Note: the PDK is modified. The flow below ran on ASAP7 with modified .lib files, in which the cells' delays, pin capacitances and power were randomly rescaled. The results are therefore not those of the original ASAP7. The other PDK files (.lef, .gds, wire RC) are unchanged.

--- config.mk ---
export PLATFORM = asap7
export DESIGN_NAME = ripple_count_sampler
export DESIGN_NICKNAME = d
export VERILOG_FILES = /design/src/rtl/ripple_count_sampler_pkg.sv /design/src/rtl/ripple_count_sampler_bit_sync.sv /design/src/rtl/ripple_count_sampler.sv
export SDC_FILE = /design/constraint.sdc
export NUM_CORES = 1
export LEC_CHECK = 0
export BC_NLDM_LIB_FILES = /design/modified/asap7sc7p5t_AO_RVT_FF_nldm_211120.lib /design/modified/asap7sc7p5t_INVBUF_RVT_FF_nldm_220122.lib /design/modified/asap7sc7p5t_OA_RVT_FF_nldm_211120.lib /design/modified/asap7sc7p5t_SIMPLE_RVT_FF_nldm_211120.lib /design/modified/asap7sc7p5t_SEQ_RVT_FF_nldm_220123.lib
export BUFFER_PORTS_ARGS = -buffer_cell BUFx2_ASAP7_75t_R
export CAP_MARGIN = 25
export CORE_UTILIZATION = 40
export CORNER = BC
export CTS_BUF_LIST = BUFx16f_ASAP7_75t_R
export DETAILED_ROUTE_END_ITERATION = 16
export PLACE_DENSITY = 0.69
export RECOVER_POWER = 100
export SYNTH_ARGS = -nofsm -noshare
export SYNTH_HDL_FRONTEND = slang
export SYNTH_HIERARCHICAL = 1
export SYNTH_MINIMUM_KEEP_SIZE = 0
export SYNTH_SLANG_ARGS = --single-unit
--- constraint.sdc ---
# times in ps, capacitances in fF
create_clock -name clk -period 330 [get_ports clk]
set_input_delay 66 -clock clk [delete_from_list [all_inputs] [get_ports clk]]
set_output_delay 66 -clock clk [all_outputs]
set_load 2 [all_outputs]
--- src/rtl/ripple_count_sampler_pkg.sv ---
// Shared types and default widths for the ripple-count sampler.
// The FSM walks IDLE (baseline) -> SETTLE (watch) -> UPDATE (one-cycle pulse).
package ripple_count_sampler_pkg;

    localparam int IN_W_DEF  = 3;
    localparam int ACC_W_DEF = 16;

    typedef enum logic [1:0] {
        IDLE   = 2'd0,
        SETTLE = 2'd1,
        UPDATE = 2'd2
    } state_e;

endpackage

--- src/rtl/ripple_count_sampler_bit_sync.sv ---
// Per-bit multi-flop synchronizer for a bus whose bits change independently.
// Every bit gets its own SYNC_STAGES-deep chain; no cross-bit coherence is implied.
module ripple_count_sampler_bit_sync
    import ripple_count_sampler_pkg::*;
#(
    parameter int WIDTH       = IN_W_DEF,
    parameter int SYNC_STAGES = 2
) (
    input  logic             clk,
    input  logic             rst,
    input  logic [WIDTH-1:0] d_in,
    output logic [WIDTH-1:0] q_out
);

    logic [SYNC_STAGES-1:0][WIDTH-1:0] chain_q;
    logic [SYNC_STAGES-1:0][WIDTH-1:0] chain_d;

    // shift the raw input one stage per clock
    always_comb begin
        chain_d[0] = d_in;
        for (int i = 1; i < SYNC_STAGES; i++) begin
            chain_d[i] = chain_q[i-1];
        end
    end

    // synchronizer flops
    always_ff @(posedge clk or negedge rst) begin
        if (!rst) begin
            chain_q <= '0;
        end else begin
            chain_q <= chain_d;
        end
    end

    assign q_out = chain_q[SYNC_STAGES-1];

endmodule

--- src/rtl/ripple_count_sampler.sv ---
// Samples an asynchronous ripple count, filters transients, and accumulates
// modulo deltas between accepted values into a wide total with sticky flags.
module ripple_count_sampler
    import ripple_count_sampler_pkg::*;
#(
    parameter int IN_W          = IN_W_DEF,
    parameter int ACC_W         = ACC_W_DEF,
    parameter int SYNC_STAGES   = 2,
    parameter int STABLE_CYCLES = 2
) (
    input  logic             clk,
    input  logic             rst,
    input  logic [IN_W-1:0]  count_in,
    input  logic             clr,
    input  logic [ACC_W-1:0] threshold,
    output logic [ACC_W-1:0] total,
    output logic [IN_W-1:0]  delta,
    output logic             upd_valid,
    output logic             thr_hit,
    output logic             ovf
);

    localparam int RUN_W = $clog2(STABLE_CYCLES + 1);
    localparam logic [RUN_W-1:0] RUN_MAX = RUN_W'(STABLE_CYCLES);

    logic [IN_W-1:0]  s_s;
    logic [IN_W-1:0]  prev_q, prev_d;
    logic [RUN_W-1:0] run_q, run_d;
    state_e           state_q, state_d;
    logic [IN_W-1:0]  acc_val_q, acc_val_d;
    logic [ACC_W-1:0] total_q, total_d;
    logic [IN_W-1:0]  delta_q, delta_d;
    logic             upd_valid_q, upd_valid_d;
    logic             thr_hit_q, thr_hit_d;
    logic             ovf_q, ovf_d;

    logic             stable_s;
    logic             accept_s;
    logic             thr_reach_s;
    logic [IN_W-1:0]  diff_s;
    logic [ACC_W:0]   sum_s;

    ripple_count_sampler_bit_sync #(
        .WIDTH       (IN_W),
        .SYNC_STAGES (SYNC_STAGES)
    ) u_sync (
        .clk   (clk),
        .rst   (rst),
        .d_in  (count_in),
        .q_out (s_s)
    );

    // A saturated run is only trusted while the current sample still matches;
    // otherwise the first new value would be accepted before its run restarts.
    assign stable_s    = (run_q == RUN_MAX) && (s_s == prev_q);
    assign accept_s    = (state_q == SETTLE) && stable_s && (s_s != acc_val_q);
    assign diff_s      = s_s - acc_val_q;
    assign sum_s       = {1'b0, total_q} + {{(ACC_W + 1 - IN_W){1'b0}}, diff_s};
    assign thr_reach_s = (threshold != '0) && (total_q >= threshold);

    // stability filter: count consecutive equal synchronized samples
    always_comb begin
        prev_d = s_s;
        if (accept_s || (s_s != prev_q)) begin
            run_d = '0;
        end else if (run_q != RUN_MAX) begin
            run_d = run_q + RUN_W'(1);
        end else begin
            run_d = run_q;
        end
    end

    // FSM next state, accumulator and flag update; clr overrides accumulation only
    always_comb begin
        state_d     = state_q;
        acc_val_d   = acc_val_q;
        total_d     = total_q;
        delta_d     = delta_q;
        upd_valid_d = 1'b0;
        ovf_d       = ovf_q;
        thr_hit_d   = thr_hit_q;
        case (state_q)
            IDLE: begin
                if (stable_s) begin
                    acc_val_d = s_s;
                    state_d   = SETTLE;
                end else begin
                    state_d   = IDLE;
                end
            end
            SETTLE: begin
                if (accept_s) begin
                    acc_val_d   = s_s;
                    state_d     = UPDATE;
                    total_d     = sum_s[ACC_W-1:0];
                    delta_d     = diff_s;
                    upd_valid_d = 1'b1;
                    ovf_d       = ovf_q | sum_s[ACC_W];
                end else begin
                    state_d     = SETTLE;
                end
            end
            UPDATE: begin
                state_d = SETTLE;
            end
            default: begin
                state_d = IDLE;
            end
        endcase
        if (clr) begin
            total_d     = '0;
            delta_d     = '0;
            ovf_d       = 1'b0;
            thr_hit_d   = 1'b0;
            upd_valid_d = 1'b0;
        end else begin
            thr_hit_d   = thr_hit_q | thr_reach_s;
        end
    end

    // state registers
    always_ff @(posedge clk or negedge rst) begin
        if (!rst) begin
            prev_q      <= '0;
            run_q       <= '0;
            state_q     <= IDLE;
            acc_val_q   <= '0;
            total_q     <= '0;
            delta_q     <= '0;
            upd_valid_q <= 1'b0;
            thr_hit_q   <= 1'b0;
            ovf_q       <= 1'b0;
        end else begin
            prev_q      <= prev_d;
            run_q       <= run_d;
            state_q     <= state_d;
            acc_val_q   <= acc_val_d;
            total_q     <= total_d;
            delta_q     <= delta_d;
            upd_valid_q <= upd_valid_d;
            thr_hit_q   <= thr_hit_d;
            ovf_q       <= ovf_d;
        end
    end

    assign total     = total_q;
    assign delta     = delta_q;
    assign upd_valid = upd_valid_q;
    assign thr_hit   = thr_hit_q;
    assign ovf       = ovf_q;

endmodule

--- asap7_excerpts/config.mk ---
# Excerpt of asap7/config.mk
# A value set with ?= is a default, which the design's own settings replace.
export DONT_USE_CELLS          = *x1p*_ASAP7* *xp*_ASAP7*
export DONT_USE_CELLS          += SDF* ICG*
export PLACE_DENSITY ?= 0.60
export MIN_ROUTING_LAYER       ?= M2
export MIN_CLK_ROUTING_LAYER   ?= M4
export MAX_ROUTING_LAYER       ?= M7
--- asap7_excerpts/tech.lef ---
# Excerpt of asap7/lef/asap7_tech_1x_201209.lef
LAYER M2
  TYPE ROUTING ;
  DIRECTION HORIZONTAL ;
  WIDTH 0.018 ;
  PITCH 0.045 0.036 ;
END M2
LAYER M3
  TYPE ROUTING ;
  DIRECTION VERTICAL ;
  PITCH 0.036 ;
  WIDTH 0.018 ;
END M3
LAYER M4
  TYPE ROUTING ;
  DIRECTION HORIZONTAL ;
  PITCH 0.048 ;
  WIDTH 0.024 ;
END M4
LAYER M5
  TYPE ROUTING ;
  DIRECTION VERTICAL ;
  PITCH 0.048 ;
  WIDTH 0.024 ;
END M5
LAYER M6
  TYPE ROUTING ;
  DIRECTION HORIZONTAL ;
  PITCH 0.064 ;
  WIDTH 0.032 ;
END M6
LAYER M7
  TYPE ROUTING ;
  DIRECTION VERTICAL ;
  PITCH 0.064 ;
  WIDTH 0.032 ;
  TYPE ROUTING ;
  DIRECTION VERTICAL ;
END M7
# Excerpt of asap7/lef/asap7sc7p5t_28_R_1x_220121a.lef
SITE asap7sc7p5t
  CLASS CORE ;
  SIZE 0.054 BY 0.270 ;
END asap7sc7p5t
--- asap7_excerpts/setRC.tcl ---
# Excerpt of asap7/setRC.tcl
# kohm/um and fF/um, for estimates until the routed wires are extracted.
set_layer_rc -layer M2 -resistance 4.62311E-02 -capacitance 1.84542E-01
set_layer_rc -layer M3 -resistance 3.63251E-02 -capacitance 1.53955E-01
set_layer_rc -layer M4 -resistance 2.03083E-02 -capacitance 1.89434E-01
set_layer_rc -layer M5 -resistance 1.93005E-02 -capacitance 1.71593E-01
set_layer_rc -layer M6 -resistance 1.18619E-02 -capacitance 1.76146E-01
set_layer_rc -layer M7 -resistance 1.25311E-02 -capacitance 1.47030E-01
set_wire_rc -signal -resistance 3.23151E-02 -capacitance 1.73323E-01
set_wire_rc -clock -resistance 5.13971E-02 -capacitance 1.44549E-01
--- asap7_excerpts/modified/cells.lib ---
/* modified .lib: these are not the original PDK's values */
/* An excerpt, not the whole library; the values are the modified ones that the flow read. It holds,
   for a selection of cell families, the type with the most total area after synthesis of run 1.
   Some cells of the worst setup path after layout of run 1 are included. Some of that path's arcs
   have their delay table, with only the index points near the path's slews and loads. Of an arc's
   conditions, only those that set its delay on the path are kept. Further tables are examples, with
   their first few index points only. All files have the units and conditions of the first. Other
   cells, attributes and tables are omitted. */
/* /design/modified/asap7sc7p5t_AO_RVT_FF_nldm_211120.lib (modified) */
library (asap7sc7p5t_AO_RVT_FF_nldm_211120) {
  delay_model : table_lookup;
  capacitive_load_unit (1,ff);
  leakage_power_unit : "1pW";
  time_unit : "1ps";
  voltage_unit : "1V";
  input_threshold_pct_fall : 50;
  input_threshold_pct_rise : 50;
  nom_voltage : 0.77;
  output_threshold_pct_fall : 50;
  output_threshold_pct_rise : 50;
  slew_lower_threshold_pct_fall : 10;
  slew_lower_threshold_pct_rise : 10;
  slew_upper_threshold_pct_fall : 90;
  slew_upper_threshold_pct_rise : 90;
  lu_table_template (delay_template_7x7_x1) {
    variable_1 : input_net_transition;
    variable_2 : total_output_net_capacitance;
  }
  cell (AO21x1_ASAP7_75t_R) {
    area : 0.08748;
    leakage_power () {
      value : 33.6262;
    }
    pin (Y) {
      direction : output;
      function : "(A1 * A2) + (B)";
      max_capacitance : 46.08;
    }
    pin (A1) {
      direction : input;
      capacitance : 0.76881;
      rise_capacitance : 0.76881;
      fall_capacitance : 0.75838;
    }
    pin (A2) {
      direction : input;
      capacitance : 0.786375;
      rise_capacitance : 0.786375;
      fall_capacitance : 0.786161;
    }
    pin (B) {
      direction : input;
      capacitance : 0.786734;
      rise_capacitance : 0.777254;
      fall_capacitance : 0.786734;
    }
  }
  cell (AOI21x1_ASAP7_75t_R) {
    area : 0.11664;
    pin (Y) {
      direction : output;
      function : "(!A1 * !B) + (!A2 * !B)";
      max_capacitance : 23.04;
      timing () {
        related_pin : "A2";
        timing_sense : negative_unate;
        timing_type : combinational;
        cell_rise (delay_template_7x7_x1) {
          index_1 ("10, 20, 40");
          index_2 ("0.36, 0.72");
          values ( \
            "5.97947, 6.7571", \
            "7.2341, 8.15006", \
            "9.05012, 10.1539" \
          );
        }
      }
    }
    pin (A1) {
      direction : input;
      capacitance : 1.53734;
      rise_capacitance : 1.51687;
      fall_capacitance : 1.53734;
    }
    pin (A2) {
      direction : input;
      capacitance : 1.35131;
      rise_capacitance : 1.35016;
      fall_capacitance : 1.35131;
    }
    pin (B) {
      direction : input;
      capacitance : 1.53961;
      rise_capacitance : 1.53961;
      fall_capacitance : 1.53652;
    }
  }
}
/* /design/modified/asap7sc7p5t_INVBUF_RVT_FF_nldm_220122.lib (modified) */
library (asap7sc7p5t_INVBUF_RVT_FF_nldm_211120) {
  lu_table_template (delay_template_7x7_x1) {
    variable_1 : input_net_transition;
    variable_2 : total_output_net_capacitance;
  }
  power_lut_template (power_template_7x7_x1) {
    variable_1 : input_transition_time;
    variable_2 : total_output_net_capacitance;
  }
  cell (BUFx12f_ASAP7_75t_R) {
    area : 0.26244;
    leakage_power () {
      value : 260.93;
    }
    pin (Y) {
      direction : output;
      function : "A";
      max_capacitance : 368.64;
    }
    pin (A) {
      direction : input;
      capacitance : 2.75786;
      rise_capacitance : 2.75786;
      fall_capacitance : 2.75272;
    }
  }
  cell (BUFx2_ASAP7_75t_R) {
    area : 0.0729;
    pin (Y) {
      direction : output;
      function : "A";
      max_capacitance : 92.16;
      timing () {
        related_pin : "A";
        timing_sense : positive_unate;
        timing_type : combinational;
        cell_fall (delay_template_7x7_x1) {
          index_1 ("20, 40");
          index_2 ("1.44, 2.88, 5.76, 11.52");
          values ( \
            "17.0691, 19.1566, 22.7182, 29.202", \
            "21.5383, 23.7475, 27.4305, 33.9995" \
          );
        }
      }
    }
    pin (A) {
      direction : input;
      capacitance : 0.611665;
      rise_capacitance : 0.611665;
      fall_capacitance : 0.611308;
    }
  }
  cell (INVx1_ASAP7_75t_R) {
    area : 0.04374;
    leakage_power () {
      value : 20.222;
    }
    pin (Y) {
      direction : output;
      function : "!A";
      max_capacitance : 46.08;
      timing () {
        related_pin : "A";
        timing_sense : negative_unate;
        timing_type : combinational;
        cell_fall (delay_template_7x7_x1) {
          index_1 ("10, 20, 40, 80");
          index_2 ("0.72, 1.44, 2.88, 5.76");
          values ( \
            "4.19641, 5.63506, 8.07249, 12.762", \
            "5.28339, 7.21374, 10.1948, 15.0869", \
            "6.63922, 9.24186, 13.273, 19.3474", \
            "8.24033, 11.7327, 17.0549, 25.2951" \
          );
        }
      }
      internal_power () {
        related_pin : "A";
        rise_power (power_template_7x7_x1) {
          index_1 ("5, 10, 20");
          index_2 ("0.72, 1.44");
          values ( \
            "0.199826, 0.205802", \
            "0.192398, 0.195995", \
            "0.194993, 0.196398" \
          );
        }
      }
    }
    pin (A) {
      direction : input;
      capacitance : 0.717902;
      rise_capacitance : 0.717862;
      fall_capacitance : 0.717902;
    }
  }
}
/* /design/modified/asap7sc7p5t_OA_RVT_FF_nldm_211120.lib (modified) */
library (asap7sc7p5t_OA_RVT_FF_nldm_211120) {
  lu_table_template (delay_template_7x7_x1) {
    variable_1 : input_net_transition;
    variable_2 : total_output_net_capacitance;
  }
  cell (OA211x2_ASAP7_75t_R) {
    area : 0.11664;
    leakage_power () {
      value : 67.0207;
    }
    pin (Y) {
      direction : output;
      function : "(A1 * B * C) + (A2 * B * C)";
      max_capacitance : 92.16;
      timing () {
        related_pin : "A1";
        timing_sense : positive_unate;
        timing_type : combinational;
        cell_rise (delay_template_7x7_x1) {
          index_1 ("5, 10");
          index_2 ("1.44, 2.88");
          values ( \
            "14.3257, 16.4602", \
            "15.3762, 17.4399" \
          );
        }
      }
    }
    pin (A1) {
      direction : input;
      capacitance : 0.579048;
      rise_capacitance : 0.574204;
      fall_capacitance : 0.579048;
    }
    pin (A2) {
      direction : input;
      capacitance : 0.610348;
      rise_capacitance : 0.609972;
      fall_capacitance : 0.610348;
    }
    pin (B) {
      direction : input;
      capacitance : 0.467608;
      rise_capacitance : 0.467608;
      fall_capacitance : 0.460411;
    }
    pin (C) {
      direction : input;
      capacitance : 0.478569;
      rise_capacitance : 0.478569;
      fall_capacitance : 0.469882;
    }
  }
}
/* /design/modified/asap7sc7p5t_SIMPLE_RVT_FF_nldm_211120.lib (modified) */
library (asap7sc7p5t_SIMPLE_RVT_FF_nldm_250407) {
  lu_table_template (delay_template_7x7) {
    variable_1 : input_net_transition;
    variable_2 : total_output_net_capacitance;
  }
  power_lut_template (power_template_7x7) {
    variable_1 : input_transition_time;
    variable_2 : total_output_net_capacitance;
  }
  cell (AND2x2_ASAP7_75t_R) {
    area : 0.08748;
    cell_leakage_power : 68.5421;
    leakage_power () {
      value : 68.5421;
    }
    pin (Y) {
      direction : output;
      function : "(A * B)";
      max_capacitance : 92.16;
      timing () {
        related_pin : "A";
        timing_sense : positive_unate;
        timing_type : combinational;
        cell_rise (delay_template_7x7) {
          index_1 ("5, 10, 20");
          index_2 ("1.44, 2.88, 5.76");
          values ( \
            "15.0996, 17.6851, 22.1451", \
            "16.1074, 18.6905, 23.1446", \
            "17.9061, 20.5029, 24.9702" \
          );
        }
      }
    }
    pin (A) {
      direction : input;
      capacitance : 0.576838;
      rise_capacitance : 0.576838;
      fall_capacitance : 0.565321;
    }
    pin (B) {
      direction : input;
      capacitance : 0.588551;
      rise_capacitance : 0.587662;
      fall_capacitance : 0.588551;
    }
  }
  cell (FAx1_ASAP7_75t_R) {
    area : 0.20412;
    cell_leakage_power : 77.0779;
    leakage_power () {
      value : 77.0779;
    }
    pin (CON) {
      direction : output;
      function : "(!A * !B) + (!A * !CI) + (!B * !CI)";
      max_capacitance : 46.08;
      timing () {
        related_pin : "B";
        timing_sense : negative_unate;
        timing_type : combinational;
        when : "(!A * CI)";
        cell_rise (delay_template_7x7) {
          index_1 ("10, 20");
          index_2 ("0.72, 1.44, 2.88");
          values ( \
            "15.6622, 19.399, 26.6335", \
            "18.4943, 22.2304, 29.5169" \
          );
        }
      }
    }
    pin (SN) {
      direction : output;
      function : "(A * B * !CI) + (A * !B * CI) + (!A * B * CI) + (!A * !B * !CI)";
      max_capacitance : 46.08;
    }
    pin (A) {
      direction : input;
      capacitance : 2.41107;
      rise_capacitance : 2.41107;
      fall_capacitance : 2.40885;
    }
    pin (B) {
      direction : input;
      capacitance : 2.64554;
      rise_capacitance : 2.64168;
      fall_capacitance : 2.64554;
    }
    pin (CI) {
      direction : input;
      capacitance : 1.94852;
      rise_capacitance : 1.94587;
      fall_capacitance : 1.94852;
    }
  }
  cell (NAND2x1_ASAP7_75t_R) {
    area : 0.08748;
    cell_leakage_power : 60.6089;
    leakage_power () {
      value : 60.6089;
    }
    pin (Y) {
      direction : output;
      function : "(!A) + (!B)";
      max_capacitance : 46.08;
      timing () {
        related_pin : "A";
        timing_sense : negative_unate;
        timing_type : combinational;
        cell_rise (delay_template_7x7) {
          index_1 ("5, 10");
          index_2 ("0.72, 1.44");
          values ( \
            "7.75494, 9.7572", \
            "9.39398, 11.4082" \
          );
        }
      }
    }
    pin (A) {
      direction : input;
      capacitance : 1.29478;
      rise_capacitance : 1.29478;
      fall_capacitance : 1.25437;
    }
    pin (B) {
      direction : input;
      capacitance : 1.29666;
      rise_capacitance : 1.29473;
      fall_capacitance : 1.29666;
    }
  }
  cell (NOR3x1_ASAP7_75t_R) {
    area : 0.16038;
    cell_leakage_power : 25.2131;
    leakage_power () {
      value : 25.2131;
    }
    pin (Y) {
      direction : output;
      function : "(!A * !B * !C)";
      max_capacitance : 46.08;
      timing () {
        related_pin : "A";
        timing_sense : negative_unate;
        timing_type : combinational;
        cell_rise (delay_template_7x7) {
          index_1 ("5, 10");
          index_2 ("0.72, 1.44, 2.88");
          values ( \
            "5.63223, 7.36511, 10.6965", \
            "6.77612, 8.53222, 11.873" \
          );
        }
      }
    }
    pin (A) {
      direction : input;
      capacitance : 1.2343;
      rise_capacitance : 1.2343;
      fall_capacitance : 1.23025;
    }
    pin (B) {
      direction : input;
      capacitance : 1.20098;
      rise_capacitance : 1.15861;
      fall_capacitance : 1.20098;
    }
    pin (C) {
      direction : input;
      capacitance : 1.16719;
      rise_capacitance : 1.12021;
      fall_capacitance : 1.16719;
    }
  }
  cell (OR2x4_ASAP7_75t_R) {
    area : 0.11664;
    pin (Y) {
      direction : output;
      function : "(A) + (B)";
      max_capacitance : 184.32;
      timing () {
        related_pin : "A";
        timing_sense : positive_unate;
        timing_type : combinational;
        cell_fall (delay_template_7x7) {
          index_1 ("20, 40");
          index_2 ("2.88, 5.76");
          values ( \
            "26.0203, 28.8044", \
            "30.1907, 32.9954" \
          );
        }
      }
    }
    pin (A) {
      direction : input;
      capacitance : 0.538635;
      rise_capacitance : 0.527137;
      fall_capacitance : 0.538635;
    }
    pin (B) {
      direction : input;
      capacitance : 0.537608;
      rise_capacitance : 0.537608;
      fall_capacitance : 0.537067;
    }
  }
  cell (OR4x1_ASAP7_75t_R) {
    area : 0.10206;
    cell_leakage_power : 61.4611;
    leakage_power () {
      value : 61.4611;
    }
    pin (Y) {
      direction : output;
      function : "(A) + (B) + (C) + (D)";
      max_capacitance : 46.08;
    }
    pin (A) {
      direction : input;
      capacitance : 0.617514;
      rise_capacitance : 0.617514;
      fall_capacitance : 0.616057;
    }
    pin (B) {
      direction : input;
      capacitance : 0.576826;
      rise_capacitance : 0.566015;
      fall_capacitance : 0.576826;
    }
    pin (C) {
      direction : input;
      capacitance : 0.575594;
      rise_capacitance : 0.563686;
      fall_capacitance : 0.575594;
    }
    pin (D) {
      direction : input;
      capacitance : 0.592616;
      rise_capacitance : 0.57967;
      fall_capacitance : 0.592616;
    }
  }
  cell (TIEHIx1_ASAP7_75t_R) {
    area : 0.04374;
    cell_leakage_power : 0.492962;
    leakage_power () {
      value : 0.492962;
    }
    pin (H) {
      direction : output;
      function : "1";
    }
  }
  cell (XNOR2x2_ASAP7_75t_R) {
    area : 0.16038;
    cell_leakage_power : 138.929;
    leakage_power () {
      value : 138.929;
    }
    pin (Y) {
      direction : output;
      function : "(A * B) + (!A * !B)";
      max_capacitance : 92.16;
      timing () {
        related_pin : "A";
        timing_sense : non_unate;
        timing_type : combinational;
        cell_rise (delay_template_7x7) {
          index_1 ("5, 10, 20");
          index_2 ("1.44, 2.88");
          values ( \
            "15.5515, 17.252", \
            "16.418, 18.1226", \
            "17.9347, 19.6371" \
          );
        }
      }
      internal_power () {
        related_pin : "B";
        rise_power (power_template_7x7) {
          index_1 ("5, 10, 20");
          index_2 ("1.44, 2.88, 5.76");
          values ( \
            "1.12751, 1.1453, 1.1604", \
            "1.11674, 1.13347, 1.14949", \
            "1.11021, 1.12727, 1.14345" \
          );
        }
      }
    }
    pin (A) {
      direction : input;
      capacitance : 0.887437;
      rise_capacitance : 0.882181;
      fall_capacitance : 0.887437;
    }
    pin (B) {
      direction : input;
      capacitance : 0.831759;
      rise_capacitance : 0.831759;
      fall_capacitance : 0.752938;
    }
  }
}
/* /design/modified/asap7sc7p5t_SEQ_RVT_FF_nldm_220123.lib (modified) */
library (asap7sc7p5t_SEQ_RVT_FF_nldm_220123) {
  lu_table_template (delay_template_7x7) {
    variable_1 : input_net_transition;
    variable_2 : total_output_net_capacitance;
  }
  power_lut_template (passive_power_template_7x1) {
    variable_1 : input_transition_time;
  }
  cell (DFFASRHQNx1_ASAP7_75t_R) {
    area : 0.37908;
    leakage_power () {
      value : 160.164;
    }
    pin (QN) {
      direction : output;
      function : "IQN";
      max_capacitance : 46.08;
      timing () {
        related_pin : "CLK";
        timing_sense : non_unate;
        timing_type : rising_edge;
        cell_rise (delay_template_7x7) {
          index_1 ("5, 10, 20");
          index_2 ("0.72, 1.44, 2.88");
          values ( \
            "30.6634, 33.5949, 38.4335", \
            "31.921, 34.8608, 39.7017", \
            "34.1684, 37.1086, 41.9491" \
          );
        }
      }
    }
    pin (CLK) {
      direction : input;
      capacitance : 0.4629;
      rise_capacitance : 0.4629;
      fall_capacitance : 0.462721;
      internal_power () {
        when : "(!D * !RESETN * !SETN * !QN)";
        rise_power (passive_power_template_7x1) {
          index_1 ("5, 10, 20");
          values ( \
            "0.411435, 0.405482, 0.399716" \
          );
        }
      }
    }
    pin (D) {
      direction : input;
      capacitance : 0.573555;
      rise_capacitance : 0.573555;
      fall_capacitance : 0.57087;
    }
    pin (RESETN) {
      direction : input;
      capacitance : 0.738676;
      rise_capacitance : 0.738676;
      fall_capacitance : 0.736279;
    }
    pin (SETN) {
      direction : input;
      capacitance : 1.0713;
      rise_capacitance : 1.06914;
      fall_capacitance : 1.0713;
    }
    ff (IQN,IQNN) {
      clear : "!SETN";
      clocked_on : "CLK";
      next_state : "!D";
      preset : "!RESETN";
    }
  }
}
The following results are with the modified .lib, not the original.
# ---- Yosys cells after proc, flatten, opt, wreduce, memory -nomap -nowiden
# Index checks and enable logic that the tools add are counted.
# Widths: inputs -> output; s select.
dict set report word_totals {
  regBits 38
  inputBits 22
  elab_cells 60
}
dict set report op_classes {
  n_addsub 3
  magnitude_cmp 1
  eq_ne 9
  mux 21
  bitwise 2
  n_reduce_logical 13
}
# cell n
set ops {}
lappend ops {{$mux 16} 3}
lappend ops {{$add 16x3->17} 1}
lappend ops {{$ge 16x16->1} 1}
lappend ops {{$reduce_bool 16->1} 1}
lappend ops {{$mux 3} 5}
lappend ops {{$mux 1} 8}
lappend ops {{$reduce_bool 2->1} 4}
lappend ops {{$mux 2} 3}
lappend ops {{$ne 2x2->1 const B} 3}
lappend ops {{$ne 3x3->1} 2}
lappend ops {{$pmux 2 s3} 1}
lappend ops {{$pmux 3 s2} 1}
lappend ops {{$eq 2x2->1 const B} 2}
lappend ops {{$logic_and 1x1->1} 4}
lappend ops {{$eq 3x3->1} 1}
lappend ops {{$reduce_and 3->1} 1}
lappend ops {{$sub 3x3->3} 1}
lappend ops {{$add 2x1->2 const B} 1}
lappend ops {{$eq 2x1->1 const B} 1}
lappend ops {{$logic_not 2->1} 1}
lappend ops {{$or 1x1->1} 2}
lappend ops {{$reduce_and 2->1} 1}
lappend ops {{$logic_or 1x1->1} 1}

# ---- Longest topological paths before layout
# Gate-level depths: netlist of run 1.
dict set report depth {
  word_depth 7
  mapped_depth 12
}

# ---- Hierarchy
# The synthesis of run 1 kept the hierarchy.
# mod instances cells_each area_each_um2 seq_area_each_um2
set modules_own_cells {}
lappend modules_own_cells {ripple_count_sampler 1 220 31.405 12.131}
lappend modules_own_cells {ripple_count_sampler_bit_sync 1 13 2.668 2.274}

# ---- Least setup slack after synthesis of run 1
# No wires, ideal clock.
dict set report synth_timing {
  path_type {flip-flop to flip-flop}
  start {register u_sync.chain_q (netlist bit u_sync/q_out[0])}
  end {register ovf_q (netlist: ovf)}
  arrival_ps 312.8
  t_required_ps 317.6
  slack_ps 4.9
  path_stages_with_launch 13
  path_buffers 1
  synth_period_minus_slack_ps 325.1
  cell_sequence {DFFASRHQNx1 -> INVx2 -> OR2x4 -> FAx1 -> FAx1 -> INVx1 -> FAx1 -> INVx1 -> OR5x1 -> BUFx3 -> OR3x1 -> OR4x2 -> AOI21x1}
}
dict set report synth_between {
  elab_chain_len 6
  elab_cells_between_ends 13
  classes_between {add/sub (2); eq/ne (2); mux (3); bitwise (1); reduce/logical (5)}
}
# item line_no
set synth_lines {}
lappend synth_lines {{start: declaration} ripple_count_sampler_bit_sync.sv:15} ;# logic [SYNC_STAGES-1:0][WIDTH-1:0] chain_q;
lappend synth_lines {{start signal: assignment} ripple_count_sampler_bit_sync.sv:31} ;# chain_q <= chain_d;
lappend synth_lines {{$sub 3x3->3 or $eq 3x3->1 (tied branches)} {ripple_count_sampler.sv:57, ripple_count_sampler.sv:55}}
lappend synth_lines {{$add 16x3->17 or $logic_and 1x1->1 (tied branches)} {ripple_count_sampler.sv:58, ripple_count_sampler.sv:55}}
lappend synth_lines {{$or 1x1->1 or $logic_and 1x1->1 (tied branches)} {ripple_count_sampler.sv:98, ripple_count_sampler.sv:56}}
lappend synth_lines {{$mux 1 or $logic_and 1x1->1 (tied branches)} {ripple_count_sampler.sv:92, ripple_count_sampler.sv:56}}
lappend synth_lines {{$mux 1 or $reduce_bool 2->1 (tied branches)} --}
lappend synth_lines {{$mux 1 or $reduce_and 2->1 (tied branches)} --}
lappend synth_lines {{end signal: assignment} ripple_count_sampler.sv:142} ;# ovf_q <= ovf_d;
lappend synth_lines {{end: declaration} ripple_count_sampler.sv:35} ;# logic ovf_q, ovf_d;
# Several ways; a longest one is shown, not always the timed one. The select of a mux whose other input is x is not followed.
# A chain may end at the register's enable or synchronous reset.

# ---- Worst setup path in the final report of run 1
# Same ends and word-level chain as after synthesis.

# ---- Cells and area after synthesis of run 1, for the excerpt's cell types
# cell_type n total_area_um2
set synth_cell_usage {}
lappend synth_cell_usage {DFFASRHQNx1 38 14.405}
lappend synth_cell_usage {XNOR2x2 14 2.245}
lappend synth_cell_usage {INVx1 30 1.312}
lappend synth_cell_usage {AND2x2 13 1.137}
lappend synth_cell_usage {OR4x1 11 1.123}
lappend synth_cell_usage {AO21x1 11 0.962}
lappend synth_cell_usage {OA211x2 7 0.816}
lappend synth_cell_usage {NAND2x1 9 0.787}
lappend synth_cell_usage {FAx1 3 0.612}
lappend synth_cell_usage {NOR3x1 3 0.481}
lappend synth_cell_usage {AOI21x1 4 0.467}
lappend synth_cell_usage {BUFx12f 1 0.262}
lappend synth_cell_usage {BUFx2 3 0.219}
lappend synth_cell_usage {OR2x4 1 0.117}
lappend synth_cell_usage {TIEHIx1 2 0.087}
lappend synth_cell_usage {{types not in the excerpt (23)} 83 9.040}
lappend synth_cell_usage {total 233 34.073}

# ---- Cell delays on the worst setup path of the routed design of run 1
# With extracted wires. A load is pins plus wire; the timer also models wire resistance, so a delay can differ from the table's value at that load.
dict set report layout_path_start {
  path_type {flip-flop to flip-flop}
  launch_clock_arrival_ps 30.4
}
# cell_type pins edge_in_out input_wire_delay_ps input_transition_ps load_fF arc_delay_ps
set layout_arcs {}
lappend layout_arcs {DFFASRHQNx1 {CLK to QN} {rise to rise} 0.0 8.0 0.73 31.4}
lappend layout_arcs {INVx1 {A to Y} {rise to fall} 0.0 10.9 5.37 12.2}
lappend layout_arcs {OR2x4 {A to Y} {fall to fall} 0.3 21.0 2.01 25.4}
lappend layout_arcs {FAx1 {CI to CON} {fall to rise} 0.2 9.2 1.00 15.6}
lappend layout_arcs {FAx1 {CON to SN} {rise to fall} 0.0 29.8 0.70 11.8}
lappend layout_arcs {BUFx2 {A to Y} {fall to fall} 0.1 21.9 4.08 20.9}
lappend layout_arcs {FAx1 {B to CON} {fall to rise} 0.4 13.4 0.75 16.8}
lappend layout_arcs {INVx1 {A to Y} {rise to fall} 0.0 27.8 1.98 9.2}
lappend layout_arcs {FAx1 {CI to CON} {fall to rise} 0.1 11.8 2.99 26.4}
lappend layout_arcs {INVx1 {A to Y} {rise to fall} 0.3 48.9 2.59 13.1}
lappend layout_arcs {OR5x1 {C to Y} {fall to fall} 0.2 17.0 5.37 45.9}
lappend layout_arcs {OR3x1 {B to Y} {fall to fall} 0.6 35.5 2.12 28.9}
lappend layout_arcs {OR4x2 {D to Y} {fall to fall} 0.1 16.2 2.15 33.8}
lappend layout_arcs {AOI21x1 {A2 to Y} {fall to rise} 0.2 14.6 0.63 7.2}
dict set report layout_path_end {
  arrival_ps 331.3
  t_required_ps 347.0
  slack_ps 15.7
}

The following results are with the modified .lib, not the original.
==> results.sh, run 1 <==
export IMPL_synthSimpleGateAreaFrac_pct=22.55
export IMPL_yosysTopAreaCell="DFFASRHQNx1"
export IMPL_hold_violations=0
export IMPL_synthDistinctLibCells=38
export IMPL_vias_per_cell=6.026
export IMPL_start_util_pct=41.66
export IMPL_syn_area_um2=34.07
export IMPL_worstPathArrival_ps=331
export IMPL_portBuffers=43
export IMPL_cp_end_kind="flop"
export IMPL_gr_total_overflow=0
export IMPL_clock_sinks=38
export IMPL_ys_warn_count=33
export IMPL_initialDrtViolationCount=50
export IMPL_synth_xor_area_share_pct=9.542
export IMPL_syn_inst=233
export IMPL_setup_viol=0
export IMPL_io_pins=44
export IMPL_synth_top_flop_cell="DFFASRHQNx1"
export IMPL_worst_slew_pin_slew_ps=114.4
export IMPL_leakage_nw=15.58
export IMPL_fin_skew_ps=3.105
export IMPL_power_density_nw_per_um2=9060
export IMPL_vias=2278
export IMPL_synth_comb_area_leader="simple AND/OR/NAND/NOR gates"
export IMPL_fmax_mhz=3182
export IMPL_synth_compound_area_share_pct=13.78
export IMPL_synth_seq_cells=38
export IMPL_cts_made_buffers=5
export IMPL_core_um2=81.79
export IMPL_place_gp_congestion=0.5348
export IMPL_hpwl_um=472.7
export IMPL_synth_area_top_cells="DFFASRHQNx1 42%, XNOR2x2 6.6%, INVx1 3.9%"
export IMPL_num_rows=33
export IMPL_postSynthAreaPerCell_um2=0.1462
export IMPL_dr_pass1_iters=3
export IMPL_yosysMostFrequentCell="DFFASRHQNx1"
export IMPL_synth_fa_ha_area_share_pct=3.338
export IMPL_hold_path_class="flop to flop"
export IMPL_rsz0062_at_grt="false"
export IMPL_clock_latency_ps=31
export IMPL_ant_nets=0
export IMPL_vdd_drop_max_mv=4.029
export IMPL_dieArea_um2=126.1
export IMPL_fillCellCount=468
export IMPL_finalWirelength_um=608
export IMPL_synth_top_area_share_pct=42.28
export IMPL_fin_crit_sh_pct=95.25
export IMPL_area_sequential_um2=14.41
export IMPL_die_w_um=11.23
export IMPL_cts_resized_gates=0
export IMPL_clk_pin_slew_ps=8
export IMPL_cts_tree="done"
export IMPL_ys_seq_area_share_pct=42.28
export IMPL_start_kind="flop"
export IMPL_crit_type="flop to flop"
export IMPL_routedWlPerCell_um=1.608
export IMPL_fin_util_pct=50.59
export IMPL_setup_tns_ps=0
export IMPL_slew_headroom_pct=64.24
export IMPL_postCtsSetupBuffers=0
export IMPL_critPathRequiredTime_ps=347
export IMPL_drive_above_1_share_pct=38.14
export IMPL_drv_cap=0
export IMPL_fin_crit_ps=314.3
export IMPL_cts_root_buf="BUFx16f"
export IMPL_nets=336
export IMPL_grt_util_all_layers_pct=6.147
export IMPL_postSynth_asyncResetShare_pct=100.0
export IMPL_grt_pass1_vias=2297
export IMPL_synthTopCellsByCount="38 x DFFASRHQNx1, 30 x INVx1, 14 x XNOR2x2"
export IMPL_clockBufferDepth=2
export IMPL_crit_path_max_fanout=6
export IMPL_drc=0
export IMPL_area_growth_pct=21.44
export IMPL_n_antenna_cell=0
export IMPL_die_h_um=11.23
export IMPL_grt_pass1_wl_um=1014
export IMPL_grt_max_degree=39
export IMPL_htree_levels=2
export IMPL_status="finished, final reports clean"
export IMPL_multi_input_area_um2=16.77
export IMPL_cts_hold_buffers=0
export IMPL_slew_viol_final=0
## critical path, cell delays in order, from the launching register on
cell and delay, ps:
DFFASRHQNx1 31, INVx1 12, OR2x4 25, FAx1 27, BUFx2 21, FAx1 17, INVx1 9, FAx1 26
INVx1 13, OR5x1 46, OR3x1 29, OR4x2 34, AOI21x1 7
## per-layer routing
metal,track usage (%),up-vias,wire length (um)
M7,0,-,0
M6,0,0,0
M5,1.542,0,17
M4,2.130,22,53
M3,13.11,107,307
M2,13.06,1258,229
M1,-,891,-
## cell usage in the layout (no fill, tap or decap), types with 4 or more instances in the layout
cell and instances:
AOI21x1 4, OA211x2 7, BUFx2 44, OAI21x1 5, NAND2x1 9, NOR2x1 5
DFFASRHQNx1 38, MAJx2 4, AND2x2 13, BUFx16f 5, OA21x2 6, INVx1 36
OR4x1 11, OR3x1 9, AND3x1 7, INVx2 4, TIEHIx1 38, AO21x1 11
XNOR2x2 14, OR5x1 5, OR2x2 7
## stage by stage
stage / cells / setup slack [ps] / total power (W) / area, um^2 / hold WS, ps
3_5_place_dp: 370 / 24.36 / 0.0002000 / 39.76 / 26.51
3_3_place_gp: 370 / 26.79 / 0.0001994 / 39.76 / 26.19
5_1_grt: 378 / 6.780 / 0.0003853 / 41.38 / 25.03
2_1_floorplan: 269 / 4.880 / 0.0001851 / 35.65 / 25.90
6_report: 378 / 15.69 / 0.0003749 / 41.38 / 24.62
4_1_cts: 378 / 21.73 / 0.0003778 / 41.51 / 25.16
## power by group
group | total [W] | switching, W | internal, W
sequential | 0.000143 | 0.00000385 | 0.000139
clock | 0.000178 | 0.0000687 | 0.000109
combinational | 0.0000542 | 0.0000310 | 0.0000232
## logic make-up (layout without fill, tap and decap cells)
group | count (synthesis) | after routing
fa+ha+maj | 7 | 7
compound gates | 41 | 41
buf+inv | 46 | 89
flops | 38 | 38
simple gates | 79 | 79
other cells | 2 | 38
xor+xnor | 20 | 20
## state kept, by name, summed over array words and instances (netlist names)
signal          count
acc_val_q           3
delta               3
ovf                 1
prev_q              3
run_q               2
state_q             2
thr_hit             1
total              16
u_sync/chain_d      3
u_sync/q_out        3
upd_valid           1
## layout make-up
cell class | instances | share of cell area [%]
multi-input combinational | 147 | 40.52
tie | 38 | 4.017
sequential | 38 | 34.81
tap | 66 | 4.651
clock buffer | 5 | 3.876
inverter | 37 | 4.017
timing repair buffer | 44 | 7.752
clock inverter | 3 | 0.3524
## worst paths after layout
kind | start | slack (ps) | cells after the start | endpoint
max | u_sync/q_out[0] | 16 | 12 | ovf
max reg2reg | u_sync/q_out[0] | 16 | 12 | ovf
min reg2reg | u_sync/chain_d[3] | 25 | 1 | u_sync/q_out[0]
max in group asynchronous | rst | 248 | 1 | total[6]
min | u_sync/chain_d[3] | 25 | 1 | u_sync/q_out[0]
min in group asynchronous | rst | 56 | 1 | u_sync/chain_d[5]
(Power assumes the default switching activity.)
==> run 2, diff against run 1 <==
CAP_MARGIN = 20   (was 25)
GPL_TIMING_DRIVEN = 0   (was not set)
The following results are with the modified .lib, not the original.
==> run 2 against run 1 <==
Wire length decreased by 1.2%. Critical path depth grew 1. Register-to-register slack hardly changed. Final area up 1.4%. Critical endpoint unchanged. Global-route usage hardly changed. Worst hold slack improved by 1.4 ps. Largest cell class unchanged.
==> results.sh, run 2 (synthesized netlist as in run 1, its figures left out) <==
export IMPL_dieArea_um2=126.1
export IMPL_critPathRequiredTime_ps=347
export IMPL_fin_crit_sh_pct=95.21
export IMPL_hold_path_depth=1
export IMPL_route_m4_wl_um=49
export IMPL_area_growth_pct=23.15
export IMPL_clockBufferDepth=2
export IMPL_cp_slowest_cell="OR4x2"
export IMPL_wl_m3_um=295
export IMPL_wl_m2_um=239
export IMPL_cts_made_buffers=5
export IMPL_hold_violations=0
export IMPL_r2r_cells=13
export IMPL_setup_viol=0
export IMPL_routedWlPerCell_um=1.561
export IMPL_htree_levels=2
export IMPL_gr_total_overflow=0
export IMPL_worst_slew_pin_slew_ps=115.4
export IMPL_drc=0
export IMPL_crit_path_max_fanout=6
export IMPL_hpwl_um=474
export IMPL_drv_cap=0
export IMPL_clk_pin_slew_ps=7
export IMPL_crit_path_max_incr_delay_ps=35
export IMPL_highest_layer="M5"
export IMPL_clock_latency_ps=30
export IMPL_pre_cts_ws_ps=-18.18
export IMPL_worstReg2RegEnd="ovf"
export IMPL_crit_type="flop to flop"
export IMPL_worstPathArrival_ps=331
export IMPL_hold_slack_ps=26.06
export IMPL_grt_util_all_layers_pct=6.105
export IMPL_cts_root_buf="BUFx16f"
export IMPL_layout_cells_most_common="BUFx2"
export IMPL_power_density_nw_per_um2=8821
export IMPL_reg2reg_slack_ps=16
export IMPL_fin_crit_ps=314.2
export IMPL_start_util_pct=41.66
export IMPL_fin_skew_ps=2.811
export IMPL_drive_above_1_share_pct=39.81
export IMPL_cts_hold_buffers=0
export IMPL_nets=345
export IMPL_ant_nets=0
export IMPL_placedCellCount=377
export IMPL_dr_pass1_iters=4
export IMPL_vdd_drop_max_mv=2.781
export IMPL_final_cells=385
export IMPL_clock_sinks=38
export IMPL_setup_tns_ps=0
export IMPL_core_um2=81.79
export IMPL_slew_headroom_pct=63.93
export IMPL_vias_per_cell=6.052
export IMPL_grt_pass1_vias=2257
export IMPL_finalWirelength_um=601
export IMPL_n_antenna_cell=0
export IMPL_num_rows=33
export IMPL_start_kind="flop"
export IMPL_final_cell_mix="51 x BUFx2, 38 x DFFASRHQNx1, 38 x TIEHIx1"
export IMPL_leakage_nw=15.98
export IMPL_min_from="u_sync/chain_d[5]"
export IMPL_fin_util_pct=51.30
export IMPL_holdPathEnd="u_sync/q_out[2]"
export IMPL_grt_max_degree=39
export IMPL_setup_ws_ps=15.81
export IMPL_die_h_um=11.23
export IMPL_fillCellCount=456
export IMPL_rsz0062_at_grt="false"
export IMPL_crit_start="u_sync/q_out[0]"
export IMPL_crit_chain="INVx1 > OR2x4 > FAx1 > BUFx2 > FAx1 > INVx1 > FAx1 > INVx1 > OR5x1 > BUFx3 > OR3x1 > OR4x2 > AOI21x1"
export IMPL_vias=2330
export IMPL_place_gp_congestion=0.5296
export IMPL_fmax_mhz=3183
export IMPL_die_w_um=11.23
export IMPL_cp_end_kind="flop"
export IMPL_slew_viol_final=0
export IMPL_cts_tree="done"
export IMPL_hold_path_class="flop to flop"
export IMPL_largest_reg_flops=16
export IMPL_initialDrtViolationCount=45
export IMPL_io_pins=44
export IMPL_status="finished, final reports clean"
export IMPL_portBuffers=42
export IMPL_grt_pass1_wl_um=1007
export IMPL_rr_startpoint="u_sync/q_out[0]"
[run 2: report_power, final]
group	internal (W)	switching [W]	leakage [nW]
sequential	0.000139	0.00000371	3.33
combinational	0.0000243	0.0000313	11.8
clock	0.000107	0.0000646	0.826
total	0.000270	0.0000997	16.0
[run 2: worst max-delay path by stage]
stage / end / slack (ps) / cells after the start
finish: ovf / 16 / 13
global route: ovf / 6 / 13
CTS: ovf / 21 / 13
detailed placement: ovf / -18 / 12
global placement: ovf / -15 / 12
floorplan: ovf / 5 / 12
[run 2: what timing repair did]
action,in CTS,in global routing
setup buffers,2,0
gates resized for setup,0,0
setup endpoints to repair,5,0
[run 2: final cells by class]
type / instances / area, um^2 / share of cell area [%]
Clock buffer: 5 / 1.604 / 3.822
Tie cell: 38 / 1.662 / 3.961
Multi-Input combinational cell: 147 / 16.77 / 39.96
Buffer: 9 / 0.6707 / 1.598
Inverter: 37 / 1.662 / 3.961
Tap cell: 66 / 1.925 / 4.587
Timing Repair Buffer: 44 / 3.222 / 7.679
Clock inverter: 1 / 0.04374 / 0.1042
Sequential cell: 38 / 14.41 / 34.33
[run 2: critical path: cells and delay by family (launching register included)]
| kind | cells | cell delay, ps |
|---|---|---|
| compound gates | 1 | 8 |
| buf+inv | 5 | 72 |
| fa+ha+maj | 3 | 70 |
| flops | 1 | 31 |
| simple gates | 4 | 118 |
[run 2: metal layers]
metal | track usage (%) | up-vias
M7 | 0 | -
M1 | - | 909
M4 | 1.872 | 23
M3 | 12.76 | 111
M6 | 0 | 0
M5 | 1.575 | 0
M2 | 13.45 | 1287
[run 2: stage by stage]
step                instance area [um^2]  power [W]
CTS                                42.46  0.0003734
global placement                   40.63  0.0001983
global route                       41.96  0.0003810
detailed placement                 40.63  0.0001987
finish                             41.96  0.0003702
floorplan                          35.65  0.0001851
==> run 3, diff against run 2 <==
CORE_UTILIZATION = 50   (was 40)
PLACE_DENSITY = 0.81   (was 0.69)
The following results are with the modified .lib, not the original.
==> run 3 against run 2 <==
Critical path depth unchanged. Setup slack lost 1.7 ps. Total power is 1.1% higher. Sequential power hardly changed. Sequential share of layout area increased by 0.12 points. Count of clock-buffer cells in the layout unchanged.
==> results.sh, run 3 (synthesized netlist as in run 1, its figures left out) <==
export IMPL_status="finished, final reports clean"
export IMPL_portBuffers=42
export IMPL_crit_buf_inv=5
export IMPL_start_util_pct=51.25
export IMPL_drc=0
export IMPL_design_area_um2=41.82
export IMPL_slew_headroom_pct=66.03
export IMPL_fin_crit_sh_pct=95.72
export IMPL_final_cell_mix="50 x BUFx2, 38 x DFFASRHQNx1, 38 x TIEHIx1"
export IMPL_ant_nets=0
export IMPL_clockBufferDepth=2
export IMPL_cp_slowest_cell="OR4x2"
export IMPL_cts_root_buf="BUFx16f"
export IMPL_area_growth_pct=22.72
export IMPL_hold_violations=0
export IMPL_fin_crit_ps=315.9
export IMPL_crit_path_max_fanout=6
export IMPL_worstPathArrival_ps=332
export IMPL_cp_end_kind="flop"
export IMPL_critPathTopFamily="simple AND/OR/NAND/NOR gates"
export IMPL_vias_per_cell=6.182
export IMPL_rsz0062_at_grt="false"
export IMPL_die_w_um=10.26
export IMPL_drv_cap=0
export IMPL_drive_above_1_share_pct=39.69
export IMPL_clock_latency_ps=30
export IMPL_leakage_nw=15.99
export IMPL_crit_chain="INVx1 > OR2x4 > FAx1 > BUFx3 > FAx1 > INVx1 > FAx1 > INVx1 > OR5x1 > BUFx3 > OR3x1 > OR4x2 > AOI21x1"
export IMPL_vias=2349
export IMPL_setup_viol=0
export IMPL_worst_slew_pin_slew_ps=108.7
export IMPL_place_gp_congestion=0.5200
export IMPL_vdd_drop_max_mv=3.017
export IMPL_power_density_nw_per_um2=8953
export IMPL_grt_pass1_wl_um=974
export IMPL_finalWirelength_um=609
export IMPL_grt_pass1_vias=2215
export IMPL_cts_hold_buffers=0
export IMPL_area_sequential_um2=14.41
export IMPL_dieArea_um2=105.2
export IMPL_layout_cells_most_common="BUFx2"
export IMPL_hpwl_um=476
export IMPL_initialDrtViolationCount=46
export IMPL_clock_sinks=38
export IMPL_fmax_mhz=3166
export IMPL_slew_viol_final=0
export IMPL_cts_resized_gates=0
export IMPL_crit_type="flop to flop"
export IMPL_start_kind="flop"
export IMPL_htree_levels=2
export IMPL_cts_tree="done"
export IMPL_nets=344
export IMPL_fin_skew_ps=2.608
export IMPL_num_rows=30
export IMPL_gr_total_overflow=0
export IMPL_routedWlPerCell_um=1.603
export IMPL_critPathRequiredTime_ps=347
export IMPL_largest_reg_flops=16
export IMPL_n_antenna_cell=0
export IMPL_multi_input_area_um2=16.77
export IMPL_dpl_instance_area_um2=40.46
export IMPL_grt_util_all_layers_pct=7.451
export IMPL_die_h_um=10.26
export IMPL_clk_pin_slew_ps=9
export IMPL_fin_util_pct=62.89
export IMPL_postCtsSetupBuffers=1
export IMPL_fillCellCount=383
export IMPL_io_pins=44
export IMPL_crit_path_max_incr_delay_ps=35
export IMPL_hold_path_class="flop to flop"
export IMPL_core_um2=66.48
export IMPL_dr_pass1_iters=3
export IMPL_grt_max_degree=39
export IMPL_cts_made_buffers=5
## run 3: changes by cell type in the layout (fill, tap and decap cells not counted), sizes merged
cell | before | now
BUF | 58 | 57
INV | 38 | 40
## run 3: through the flow
stage,power [W],hold WS [ps],TNS [ps],instances,worst slack [ps]
2_1_floorplan,0.0001851,25.90,0,269,4.880
3_3_place_gp,0.0001979,26.05,-26.68,371,-12.64
3_5_place_dp,0.0001986,26.19,-35.18,371,-15.06
4_1_cts,0.0003763,26.37,0,380,20.37
5_1_grt,0.0003842,26.62,0,380,4.651
6_report,0.0003744,25.88,0,380,14.13
## run 3: worst paths after layout
kind / to / startpoint / depth (start not counted) / slack [ps]
worst max-delay path: ovf / u_sync/q_out[0] / 13 / 14
worst min-delay path: u_sync/q_out[1] / u_sync/chain_d[4] / 1 / 26
worst max register to register: ovf / u_sync/q_out[0] / 13 / 14
worst min register to register: u_sync/q_out[1] / u_sync/chain_d[4] / 1 / 26
max in group asynchronous: state_q[1] / rst / 1 / 250
min in group asynchronous: total[14] / rst / 1 / 58
## run 3: routing by layer
metal	up-vias	track usage (%)	wire, um	share of wire (%)
M7	-	0	0	0
M6	0	0	0	0
M5	0	2.320	19	3.1
M4	25	2.667	56	9.2
M3	113	15.97	317	52
M2	1303	15.29	215	35
M1	908	-	-	-
## run 3: where the power goes
group / switching, W / internal, W
clock network: 0.0000676 / 0.000109
logic: 0.0000313 / 0.0000237
registers: 0.00000370 / 0.000139
total: 0.000103 / 0.000272
## run 3: area by class of cell
class	count	share of cell area [%]
Inverter	37	3.975
Multi-Input combinational cell	147	40.10
Sequential cell	38	34.45
Tie cell	38	3.975
Clock inverter	3	0.3487
Clock buffer	5	3.835
Tap cell	60	4.184
Timing Repair Buffer	43	7.531
Buffer	9	1.604
